### config.mk
export PLATFORM = ihp-sg13g2
export DESIGN_NAME = deinterleaver_prime_stream
export DESIGN_NICKNAME = d
export VERILOG_FILES = /design/src/rtl/deinterleaver_prime_stream.sv
export SDC_FILE = /design/constraint.sdc
export NUM_CORES = 1
export LEC_CHECK = 0
export BUFFER_PORTS_ARGS = -buffer_cell sg13g2_buf_2
export CAP_MARGIN = 5
export CORE_ASPECT_RATIO = 2
export CORE_MARGIN = 20
export CORE_UTILIZATION = 55
export CTS_BUF_LIST = sg13g2_buf_16
export DETAILED_ROUTE_END_ITERATION = 12
export HOLD_SLACK_MARGIN = 0.12
export PLACE_DENSITY = 0.8
export SLEW_MARGIN = 20
export SYNTH_ARGS = -nofsm -noshare
export SYNTH_HDL_FRONTEND = slang
export SYNTH_SLANG_ARGS = --single-unit
### constraint.sdc
create_clock -name i_clk -period 1 [get_ports i_clk]
set_input_delay 0.05 -clock i_clk [delete_from_list [all_inputs] [get_ports i_clk]]
set_output_delay 0.05 -clock i_clk [all_outputs]
set_load 0.1 [all_outputs]
### src/rtl/deinterleaver_prime_stream.sv
// deinterleaver_prime_stream: ping-pong buffer undoing the (P*i) mod N prime interleave.
module deinterleaver_prime_stream #(
   parameter int BITS = 8,
   parameter int N    = 10,
   parameter int P    = 3
) (
   input  logic            i_clk,
   input  logic            i_reset,
   input  logic            i_s_valid,
   output logic            o_s_ready,
   input  logic [BITS-1:0] i_s_data,
   output logic            o_m_valid,
   input  logic            i_m_ready,
   output logic [BITS-1:0] o_m_data,
   output logic            o_m_last
);
   localparam int AW = $clog2(N + P);
   localparam int IW = $clog2(N);

   logic [BITS-1:0] r_mem [2][N];
   logic [1:0]      r_full;
   logic            r_wb;
   logic            r_rb;
   logic [AW-1:0]   r_wa;
   logic [AW-1:0]   r_wcnt;
   logic [AW-1:0]   r_rcnt;
   logic [AW-1:0]   w_wa_sum;
   logic            w_wr;
   logic            w_rd;
   logic            w_wdone;
   logic            w_rdone;
   logic [1:0]      w_set;
   logic [1:0]      w_clr;

   assign o_s_ready = !r_full[r_wb];
   assign o_m_valid = r_full[r_rb];
   assign o_m_data  = r_mem[r_rb][r_rcnt[IW-1:0]];
   assign o_m_last  = o_m_valid && r_rcnt == AW'(N - 1);
   assign w_wr      = i_s_valid && o_s_ready;
   assign w_rd      = o_m_valid && i_m_ready;
   assign w_wdone   = w_wr && r_wcnt == AW'(N - 1);
   assign w_rdone   = w_rd && o_m_last;
   assign w_wa_sum  = r_wa + AW'(P);
   // Set and clear can never target the same bank: writes need it empty, reads need it full.
   assign w_set     = {w_wdone && r_wb, w_wdone && !r_wb};
   assign w_clr     = {w_rdone && r_rb, w_rdone && !r_rb};

   always_ff @(posedge i_clk)
      if (w_wr) r_mem[r_wb][r_wa[IW-1:0]] <= i_s_data;

   always_ff @(posedge i_clk) begin
      if (i_reset) begin
         r_full <= '0;
         r_wb   <= 1'b0;
         r_rb   <= 1'b0;
         r_wa   <= '0;
         r_wcnt <= '0;
         r_rcnt <= '0;
      end else begin
         r_full <= (r_full | w_set) & ~w_clr;
         if (w_wr) begin
            r_wa   <= w_wdone ? '0 : (w_wa_sum >= AW'(N) ? w_wa_sum - AW'(N) : w_wa_sum);
            r_wcnt <= w_wdone ? '0 : r_wcnt + AW'(1);
            r_wb   <= r_wb ^ w_wdone;
         end
         if (w_rd) begin
            r_rcnt <= w_rdone ? '0 : r_rcnt + AW'(1);
            r_rb   <= r_rb ^ w_rdone;
         end
      end
   end
endmodule

**After elaboration in Yosys (flattened, before gate mapping)**

Memories as Yosys holds them, arrays and structs flattened. A register that Yosys moved wholly into a read port is not among the register bits.
Cells that the tools add are included.

- Shift-type cells: 0
- Multiply operators: 0
- $lt $le $gt $ge: 6
- Add/sub/neg operators: 4
- Reductions and logical operators: 13
- Muxes and demuxes: 17
- Bitwise operators: 7
- Div/mod/pow operators: 0
- Eq/ne operators: 2

Operators with widths:

| operator | count |
|---|---|
| $mux W80 | 1 |
| $bmux W8 S4 | 1 |
| $demux W8 S4 | 1 |
| $mux W8 | 3 |
| $mux W4 | 4 |
| $ge A5 B5 Y1 const B | 2 |
| $logic_and A1 B1 Y1 | 10 |
| $not A4 Y5 | 2 |
| $add A4 B1 Y4 const B | 2 |
| $eq A4 B4 Y1 const B | 2 |
| $mux W1 | 7 |
| $lt A5 B1 Y1 const B | 1 |
| $add A4 B2 Y4 const B | 1 |
| $ge A4 B4 Y1 const B | 1 |
| $lt A1 B2 Y1 const B | 2 |
| $sub A4 B4 Y4 const B | 1 |
| $logic_not A1 Y1 | 3 |
| $and A2 B2 Y2 | 1 |
| $not A2 Y2 | 1 |
| $or A2 B2 Y2 | 1 |
| $xor A1 B1 Y1 | 2 |

- Bits in read-only memories: 0
- Latch bits: 0
- Memories: 1
- Word-level logic and storage cells: 56
- Memory bits (writable): 160
- Bits in registers: 16
- Output and inout bits: 11

Memory list:

| memory | depth | bits a word | read ports | clocked after memory_dff | write ports | RTL line | text |
|---|---|---|---|---|---|---|---|
| r_mem | 2 | 80 | 1 | 1 | 1 | 20 | `logic [BITS-1:0] r_mem [2][N];` |

**Longest topological paths before layout**

Gate-level depths: netlist of the first run.

- Word-level depth: 8
- Mapped depth: 8

**Worst setup path after synthesis of the first run**

Ideal clock, no wire load.

- Path kind: register to output
- Start: register r_rcnt[0]
- End: output port o_m_data[5]
- Setup slack: -0.817 ns
- Arrival: 1.767 ns
- Data required time: 0.950 ns
- Cell stages (with the launch flop): 9
- Buffers on the path: 4
- Cells stage by stage: dfrbpq_1 buf_8 nor2b_1 buf_4 and2_1 buf_8 buf_8 a221oi_1 a221oi_1

- Longest elaborated chain between the ends: 4

Ends and longest elaborated chain:

| item | RTL line | text |
|---|---|---|
| start, declared | 26 | `logic [AW-1:0] r_rcnt;` |
| start signal, assigned | 67 | `r_rcnt <= w_rdone ? '0 : r_rcnt + AW'(1);` |
| $not A4 Y5 (not written as such) | 37 | `assign o_m_data = r_mem[r_rb][r_rcnt[IW-1:0]];` |
| $bmux W8 S4 | 37 |  |
| $mux W8 (not written as such) (2 in series) | 37 |  |
| end, declared | 14 | `output logic [BITS-1:0] o_m_data,` |

Every way passes these cells. The select of a mux whose other input is x is not followed.

==> results.ini, run 1 <==
[status]
status = complete, but fails checks
violations = max-fanout violations, negative setup slack

[worst_setup_path]
worst_ep_required_time_ns = 0.95
start_kind = register
timing.critical_path.max_delay_family = buffers and inverters
ff2ff_setup_slack_ns = -0.15
crit_slowest_cell = a221oi_1
worst-setup-path-type = reg2out
slowest_delay_ns = 0.22
crit_path_cell_trace = buf_8, buf_8, buf_8, mux2_1, buf_1, a22oi_1, a221oi_1, buf_2, buf_16
path_max_fanout = 8
cp_data_arrival_time_ns = 1.55
worstPathBufferInverterCount = 6
kind_of_capture_point_of_the_worst_setup_path = output pin
critical_path.most_common_cell = buf_8
regToRegStartpoint = r_wb$_SDFFE_PP0P_

[final_layout]
final_net_count = 1046
final_instance_count_excl_fillers = 1047
final_core_occ = 0.758
antenna-diode-count = 0
drive_above_1_share = 0.219
synth_to_final_area_change_pct = 35.7
design_area_um2 = 21700

[drt]
antenna_left = 0
metal3WireLength_um = 10900
dr_total_vias = 6509
wl_metal4_um = 2530
drc = 0
wirelength_um = 32700
metal2Wirelength_um = 19200
via_per_inst = 6.22
avgRoutedWirePerCell_um = 31.2
drt_pre_antenna_iters = 5
detail_route.iter0.violations = 467

[clocking]
cts.sinks = 177
root_buffer = buf_16
h-tree-depth = 5
clock_latency_late_sink_ns = 0.29
clkSlewWorstSetupHoldPaths_ns = 0.02
cts_tree = built
clock_tree.buffer_depth = 3
numCtsBuffers = 49

[logic_synthesis]
syn-cell-area_um2 = 16000
synthesized_netlist_cell_count = 698
yosys.area.top_type_share = 0.541
yosys.cell_types.count = 40
syn_area_per_cell_um2 = 22.9
synth-seq-area-share = 0.541
ys.warnings.count = 1
synth_area_leaders = dfrbpq_1 54%, mux2_1 25%, a221oi_1 2.3%, buf_4 1.9%, mux4_1 1.7%
yosys_most_used_dff = dfrbpq_1
synth_area_leader_cell = dfrbpq_1
synth.ff_latch_count = 177

[place]
numPortBuffers = 22
pre_cts_slack_ns = -0.309
placed_cells_incl_taps = 954
place_area_um2 = 18600
final_wtd_congestion = 0.490
dp_hpwl_um = 22400

[timing]
timing.final.crit_period_ns = 1.60
setup_tns_ns = -12.39
worst_slew_margin_rel = 0.872
worst_clock_skew_ns = 0.0106
final.hold.worst_slack_ns = 0.178
post-route-period-util = 1.60
worst-slew-pin-transition_ns = 0.321
grt_setup_unrepaired = yes
drv_slew = 0
setup_viol = 122
worst_slack_ns = -0.603
drv_fanout = 1
fmax_mhz = 624
final_hold_viol_count = 0

[global_route]
grt_first_pass_wirelength_um = 47700
globalRoute.totalOverflow = 0
grt_max_degree = 17
initial_antenna_violation_count = 0
global_route.usage.total = 0.0959
grt_pass1_vias = 6436

[min_path]
hold_path.startpoint = i_s_valid
worst_hold_path_type = in2reg

[floorplanning]
initial_core_utilization = 0.558
die_area_um2 = 45200
core_area_um2 = 28700
number_of_well_tap_cells_placed = 0
io_pins = 23
placementRows = 63
dieHeight_um = 281
chip_width_um = 161

[power_and_ir_drop]
post-layout-total-power_mw = 23.5
leakage_nw = 658
power_density_nw_per_um2 = 1080
vdd_ir_drop_max_mv = 21.9

[run]
maxCapViolations = 0

[routing by layer]
| layer | up-vias | part of all wire | global-route usage |
|---|---|---|---|
| Metal5 | - | 0.0012 | 0 |
| Metal4 | 5 | 0.077 | 0.0111 |
| Metal3 | 299 | 0.33 | 0.113 |
| Metal2 | 3041 | 0.59 | 0.280 |
| Metal1 | 3164 | - | - |
[cells in the final DEF (no fill, tap or decap), drive strengths merged, types with 11 or more instances in the layout]
master    n
nand2b   13
tiehi   177
inv      26
nand2    24
a21oi    19
dfrbpq  177
a221oi   25
o21ai    11
buf     225
nor2b    12
nor2     30
mux2    221
a22oi    15
[worst register-to-register path, delay by kind of cell (launching register included)]
kind	cells	stage delay [ns]
buffers and inverters	4	0.35
flip-flops	1	0.19
multiplexers	1	0.18
AND/OR/NAND/NOR	2	0.30
[sequential cells by signal, indices dropped and copies added (netlist names), named ones only]
name and count:
r_wcnt 4, r_rb 1, r_rcnt 4, r_wb 1, r_wa 4, r_full 2, r_mem 160
[worst paths after layout]
check | endpoint | cells past startpoint
max reg2reg | r_mem[0][73]$_DFFE_PP_ | 7
min | r_full[0]$_SDFF_PP0_ | 5
max | o_m_data[7] | 9
min reg2reg | r_mem[0][5]$_DFFE_PP_ | 1
[synth_stat cells (10+ instances only)]
master    number
mux2_1       220
dfrbpq_1     177
buf_1         30
a221oi_1      25
nand2_1       24
nor2_1        24
buf_4         21
a21oi_1       19
buf_2         18
a22oi_1       15
nand2b_1      12
nor2b_1       11
o21ai_1       11
inv_1         10
[power by group]
group	internal [mW]	switching (mW)	total, mW
registers	10.8	0.360	11.2
clock network	7.14	2.78	9.92
logic	1.35	1.09	2.44
[layout make-up]
cell class                      count  area [um2]
Timing Repair Buffer              186        2870
Tie cell                          177        1280
Sequential cell                   177        8690
Clock buffer                       49        2220
Inverter                           11        76.2
Fill cell                        1037        6950
Multi-Input combinational cell    432        6510
Clock inverter                     15        81.6
[what timing repair did]
action | 4_1_cts | 5_1_grt
pin swaps | 30 | 35
gates resized for setup | 47 | 51
hold buffers | 10 | 0
setup buffers | 13 | 14
setup endpoints to repair | 160 | 186
hold endpoints to repair | 54 | 0
[logic make-up (layout without fill, tap and decap cells)]
kind of cell / Yosys count / in the layout / synth area share
muxes: 228 / 228 / 0.267
other: 1 / 177 / 0.000453
xor gates and xnor gates: 4 / 4 / 0.00363
buffers and inverters: 88 / 261 / 0.0598
and+or+nand+nor: 123 / 123 / 0.0722
DFF: 177 / 177 / 0.541
AOI/OAI and AO/OA: 77 / 77 / 0.0554
Note: power is estimated with default switching activity, not from simulation.
==> run 2, diff against run 1 <==
--- a/config.mk
+++ b/config.mk
@@ -9,11 +9,11 @@
 export CAP_MARGIN = 5
 export CORE_ASPECT_RATIO = 2
 export CORE_MARGIN = 20
-export CORE_UTILIZATION = 55
+export CORE_UTILIZATION = 45
 export CTS_BUF_LIST = sg13g2_buf_16
 export DETAILED_ROUTE_END_ITERATION = 12
 export HOLD_SLACK_MARGIN = 0.12
-export PLACE_DENSITY = 0.8
+export PLACE_DENSITY_LB_ADDON = 0.2
 export SLEW_MARGIN = 20
 export SYNTH_ARGS = -nofsm -noshare
 export SYNTH_HDL_FRONTEND = slang
==> run 2 against run 1 <==
Setup slack improved by 0.040 ns. Die area rose by 18%. Register-to-register slack improved by 0.06 ns. Routed wire length down 1.2%. Sequential cell count unchanged. The flow still finishes with violations (max-fanout violations, negative setup slack). Global-route usage decreased by 1.3 points. Clock power down 0.6%. First-iteration DRC count shrank 19%. Count of clock-buffer cells in the layout unchanged. Fmax rose by 2.6%. Sequential power about the same.
==> results.ini, run 2 (synthesized netlist as in run 1, its figures left out) <==
[status]
status = complete, but fails checks
violations = max-fanout violations, negative setup slack

[worst_setup_path]
worst-setup-path-type = reg2out
critical_path.most_common_cell = buf_16
crit_slowest_cell = mux4_1
path_max_fanout = 8  ; unchanged
start_kind = register
slowest_delay_ns = 0.21  ; about the same
cp_data_arrival_time_ns = 1.51  ; -0.04 ns
kind_of_capture_point_of_the_worst_setup_path = output pin
worst_ep_required_time_ns = 0.95  ; about the same
crit_path_cell_trace = buf_8, buf_16, buf_1, mux4_1, nand2_2, and3_1, a221oi_1, buf_4, buf_16

[power_and_ir_drop]
power_density_nw_per_um2 = 1090  ; +0.55%
vdd_ir_drop_max_mv = 18.8  ; -14%
leakage_nw = 1010  ; +53%
post-layout-total-power_mw = 23.5  ; -0.29%

[final_layout]
largest_register_ff_count = 160  ; unchanged
final-seq-area_um2 = 8690  ; unchanged
antenna-diode-count = 0  ; unchanged
final_core_occ = 0.622  ; -0.136
drive_above_1_share = 0.201  ; -0.0181
most_common_cell_after_layout_fill_and_taps_aside = mux2_1
layout.cells.most_common_list = 220 x mux2_1, 177 x tiehi, 165 x dfrbpq_1
multi_input_area_um2 = 6500  ; -0.17%
fillCellCount = 1650  ; +59%
final_net_count = 1051  ; +0.48%
synth_to_final_area_change_pct = 34.6

[floorplanning]
core_area_um2 = 34700  ; +21%
dieHeight_um = 307  ; +9.1%
initial_core_utilization = 0.462  ; -0.0964
die_area_um2 = 53200  ; +18%
chip_width_um = 173  ; +7.9%
io_pins = 23  ; unchanged
number_of_well_tap_cells_placed = 0  ; unchanged
placementRows = 69  ; +9.5%

[clocking]
clock_latency_late_sink_ns = 0.29  ; about the same
h-tree-depth = 5  ; unchanged
cts.sinks = 177  ; unchanged
root_buffer = buf_16
cts_tree = built
numCtsBuffers = 49  ; unchanged
clock_tree.buffer_depth = 3  ; unchanged
clkSlewWorstSetupHoldPaths_ns = 0.02  ; about the same

[timing]
worst_slew_margin_rel = 0.840  ; -0.0318
final.hold.worst_slack_ns = 0.180  ; +0.00197 ns
setup_tns_ns = -7.52  ; +4.86 ns
worst_clock_skew_ns = 0.00982  ; -0.000782 ns
worst-slew-pin-transition_ns = 0.401  ; +0.0796 ns
final_hold_viol_count = 0  ; unchanged
grt_setup_unrepaired = yes
worst_slack_ns = -0.563  ; +0.0401 ns
drv_slew = 0  ; unchanged
timing.final.crit_period_ns = 1.56  ; -0.0401 ns
post-route-period-util = 1.56  ; -0.0401
fmax_mhz = 640  ; +2.6%
setup_viol = 114  ; -6.6%
drv_fanout = 1  ; unchanged

[drt]
dr.max_layer_used = Metal5
wl_metal4_um = 1450  ; -43%
wirelength_um = 32300  ; -1.2%
dr_total_vias = 6381  ; -2.0%
avgRoutedWirePerCell_um = 30.7  ; -1.7%
antenna_left = 0  ; unchanged
via_per_inst = 6.07  ; -2.4%
metal2Wirelength_um = 19700  ; +2.4%
drc = 0  ; unchanged
detail_route.iter0.violations = 378  ; -19%
drt_pre_antenna_iters = 5  ; unchanged
metal3WireLength_um = 11100  ; +2.2%

[place]
final_wtd_congestion = 0.484  ; -1.3%
dp_hpwl_um = 24500  ; +9.1%
numPortBuffers = 22  ; unchanged

[global_route]
initial_antenna_violation_count = 0  ; unchanged
grt_first_pass_wirelength_um = 49000  ; +2.6%
grt_pass1_vias = 6583  ; +2.3%
globalRoute.totalOverflow = 0  ; unchanged
global_route.usage.total = 0.0831  ; -0.0128
grt_max_degree = 17  ; unchanged

[min_path]
worst_hold_path_type = in2reg

[run]
maxCapViolations = 0  ; unchanged

[run 2: changes by cell type in the layout (fill, tap and decap cells not counted), sizes merged]
cell	previous run	this run
buf	225	230
[run 2: repair_timing]
action                                  CTS  global route
hold buffers                             10             0
endpoints found under the setup margin  177           181
setup buffers                            18            11
pin swaps                                28            25
gates resized for setup                  50            20
endpoints found under the hold margin    66             0
[run 2: path summary, 6_finish.rpt]
path,from,end,slack [ns],depth (start not counted)
hold reg to reg,r_mem[1][10]$_DFFE_PP_,r_mem[1][10]$_DFFE_PP_,0.31,1
setup reg to reg,r_full[1]$_SDFF_PP0_,r_wa[1]$_SDFFE_PP0P_,-0.09,5
hold / removal,i_s_valid,r_full[0]$_SDFF_PP0_,0.18,5
setup / recovery,register,o_m_data[1],-0.56,9
[run 2: through the flow]
stage | setup WS (ns) | instance area [um2] | cells
2_1_floorplan | -0.809 | 17500 | 874
3_3_place_gp | -0.341 | 18600 | 957
3_5_place_dp | -0.308 | 18600 | 957
4_1_cts | -0.609 | 21500 | 1048
5_1_grt | -0.681 | 21600 | 1052
6_report | -0.563 | 21600 | 1052
[run 2: layout make-up]
class	count	share of cell area
clock buffers	49	0.103
clock inverters	15	0.00379
inverters	11	0.00295
multi-input cells	432	0.302
flip-flops and latches	177	0.403
tie cells	177	0.0596
repair buffers	191	0.126
[run 2: worst max-delay path: cells and delay by family (launching register included)]
family / cells / cell delay (ns)
simple gates: 2 / 0.15
compound gates: 1 / 0.15
flops: 1 / 0.20
mux: 1 / 0.21
buf+inv: 5 / 0.51
[run 2: per-layer routing]
metal   track usage  vias up
Metal5            0        -
Metal2        0.248     2963
Metal1            -     3183
Metal3        0.102      231
Metal4      0.00145        4
[run 2: power by group]
group | switching (mW) | internal (mW)
clock network | 2.73 | 7.14
logic | 1.07 | 1.36
registers | 0.348 | 10.8
total | 4.15 | 19.3
==> run 3, diff against run 2 <==
==> constraint.sdc (replaced) <==
create_clock -name i_clk -period 1.9 [get_ports i_clk]
set_input_delay 0.095 -clock i_clk [delete_from_list [all_inputs] [get_ports i_clk]]
set_output_delay 0.095 -clock i_clk [all_outputs]
set_load 0.1 [all_outputs]
==> run 3 against run 2 <==
The flow finishes with violations (max-fanout violations). Non-clock buffer count is 91 lower. Via count is 8.1% lower. First-iteration DRC count is 9.3% lower. Total power is 48% lower. Sequential share of layout area is 3.3 points higher. Count of clock-buffer cells in the layout stayed put. Register-to-register slack better by 0.47 ns.
==> results.ini, run 3 (synthesized netlist as in run 1, its figures left out) <==
[status]
status = complete, but fails checks
violations = max-fanout violations

[timing]
post-route-period-util = 0.922
grt_setup_unrepaired = no
worst_slack_ns = 0.148  ; +0.711 ns
setup_tns_ns = 0  ; +7.52 ns
setup_viol = 0  ; -100%
worst_clock_skew_ns = 0.00979  ; -0.0000269 ns
fmax_mhz = 571
drv_fanout = 1  ; unchanged
timing.final.crit_period_ns = 1.75
final_hold_viol_count = 0  ; unchanged
worst-slew-pin-transition_ns = 0.396  ; -0.00495 ns
drv_slew = 0  ; unchanged
worst_slew_margin_rel = 0.842  ; +0.00198

[floorplanning]
chip_width_um = 173  ; unchanged
core_area_um2 = 34700  ; unchanged
placementRows = 69  ; unchanged
number_of_well_tap_cells_placed = 0  ; unchanged
die_area_um2 = 53200  ; unchanged
io_pins = 23  ; unchanged
initial_core_utilization = 0.462  ; unchanged
dieHeight_um = 307  ; unchanged

[global_route]
global_route.usage.total = 0.0769  ; -0.00616
grt_max_degree = 17  ; unchanged
globalRoute.totalOverflow = 0  ; unchanged
grt_pass1_vias = 6193  ; -5.9%
grt_first_pass_wirelength_um = 45500  ; -7.1%
initial_antenna_violation_count = 0  ; unchanged

[clocking]
clock_latency_late_sink_ns = 0.29  ; about the same
clkSlewWorstSetupHoldPaths_ns = 0.02  ; about the same
h-tree-depth = 5  ; unchanged
cts.sinks = 177  ; unchanged
clock_tree.buffer_depth = 3  ; unchanged
cts_tree = built
numCtsBuffers = 49  ; unchanged
root_buffer = buf_16

[power_and_ir_drop]
vdd_ir_drop_max_mv = 20.1  ; +6.9%
leakage_nw = 1080  ; +6.7%
post-layout-total-power_mw = 12.2  ; -48%
power_density_nw_per_um2 = 615  ; -43%

[drt]
antenna_left = 0  ; unchanged
drt_pre_antenna_iters = 5  ; unchanged
metal3WireLength_um = 11000  ; -1.5%
dr.max_layer_used = Metal5
avgRoutedWirePerCell_um = 31.3  ; +2.1%
wl_metal4_um = 894  ; -38%
via_per_inst = 6.10  ; +0.55%
dr_total_vias = 5861  ; -8.1%
metal2Wirelength_um = 18200  ; -7.4%
detail_route.iter0.violations = 343  ; -9.3%
drc = 0  ; unchanged
wirelength_um = 30100  ; -6.7%

[final_layout]
antenna-diode-count = 0  ; unchanged
final_net_count = 960  ; -8.7%
final_core_occ = 0.573  ; -0.0482
most_common_cell_after_layout_fill_and_taps_aside = mux2_1
drive_above_1_share = 0.103  ; -0.0976
design_area_um2 = 19900  ; -7.8%
layout.cells.most_common_list = 220 x mux2_1, 177 x tiehi, 176 x dfrbpq_1
synth_to_final_area_change_pct = 24.2
largest_register_ff_count = 160  ; unchanged

[place]
dp_hpwl_um = 22800  ; -6.8%
place_area_um2 = 17400  ; -6.5%
numPortBuffers = 22  ; unchanged
final_wtd_congestion = 0.484  ; unchanged
pre_cts_slack_ns = 0.350  ; +0.658 ns

[worst_setup_path]
path_max_fanout = 8  ; unchanged
worst_ep_required_time_ns = 1.80  ; +0.85 ns
start_kind = register
cp_data_arrival_time_ns = 1.66  ; +0.15 ns
kind_of_capture_point_of_the_worst_setup_path = output pin
worst-setup-path-type = reg2out

[run]
maxCapViolations = 0  ; unchanged

[min_path]
worst_hold_path_type = in2reg

-- run 3: final cells by class --
class / instances / area, um2
Fill cell: 1737 / 14800
Sequential cell: 177 / 8670
Multi-Input combinational cell: 432 / 6380
Clock buffer: 49 / 2220
Tie cell: 177 / 1280
Timing Repair Buffer: 100 / 1180
Clock inverter: 15 / 81.6
Inverter: 11 / 61.7
-- run 3: path summary, 6_finish.rpt --
path / from / endpoint / slack, ns / cells past startpoint
worst max-delay path: register / o_m_data[1] / 0.15 / 6
worst min-delay path: i_s_valid / r_wa[1]$_SDFFE_PP0P_ / 0.20 / 5
worst max register to register: r_wb$_SDFFE_PP0P_ / r_mem[1][78]$_DFFE_PP_ / 0.38 / 6
worst min register to register: r_mem[1][21]$_DFFE_PP_ / r_mem[1][21]$_DFFE_PP_ / 0.31 / 1
-- run 3: critical path: stages (launching register included) --
cell,delay [ns]
dfrbpq_2,0.25
buf_1,0.28
mux4_1,0.26
nand2_1,0.06
and3_1,0.12
a221oi_1,0.22
buf_16,0.17
-- run 3: layer usage --
layer | up-vias | global-route usage
Metal5 | - | 0
Metal4 | 2 | 0.00290
Metal3 | 131 | 0.100
Metal2 | 2740 | 0.220
Metal1 | 2988 | -
-- run 3: what timing repair did --
action | in CTS | in global routing
gates resized for setup | 2 | 8
endpoints found under the hold margin | 56 | 0
hold buffers | 10 | 0
setup buffers | 0 | 1
pin swaps | 2 | 4
setup endpoints to repair | 3 | 8
-- run 3: power breakdown --
part	total, mW	internal [mW]	switching (mW)
clock	5.20	3.76	1.44
sequential	5.85	5.68	0.169
combinational	1.18	0.656	0.519
-- run 3: stage by stage --
step / cells / hold slack [ns]
6_report: 961 / 0.205
5_1_grt: 961 / 0.210
4_1_cts: 960 / 0.168
3_5_place_dp: 886 / 0.249
3_3_place_gp: 886 / 0.243
2_1_floorplan: 874 / 0.258
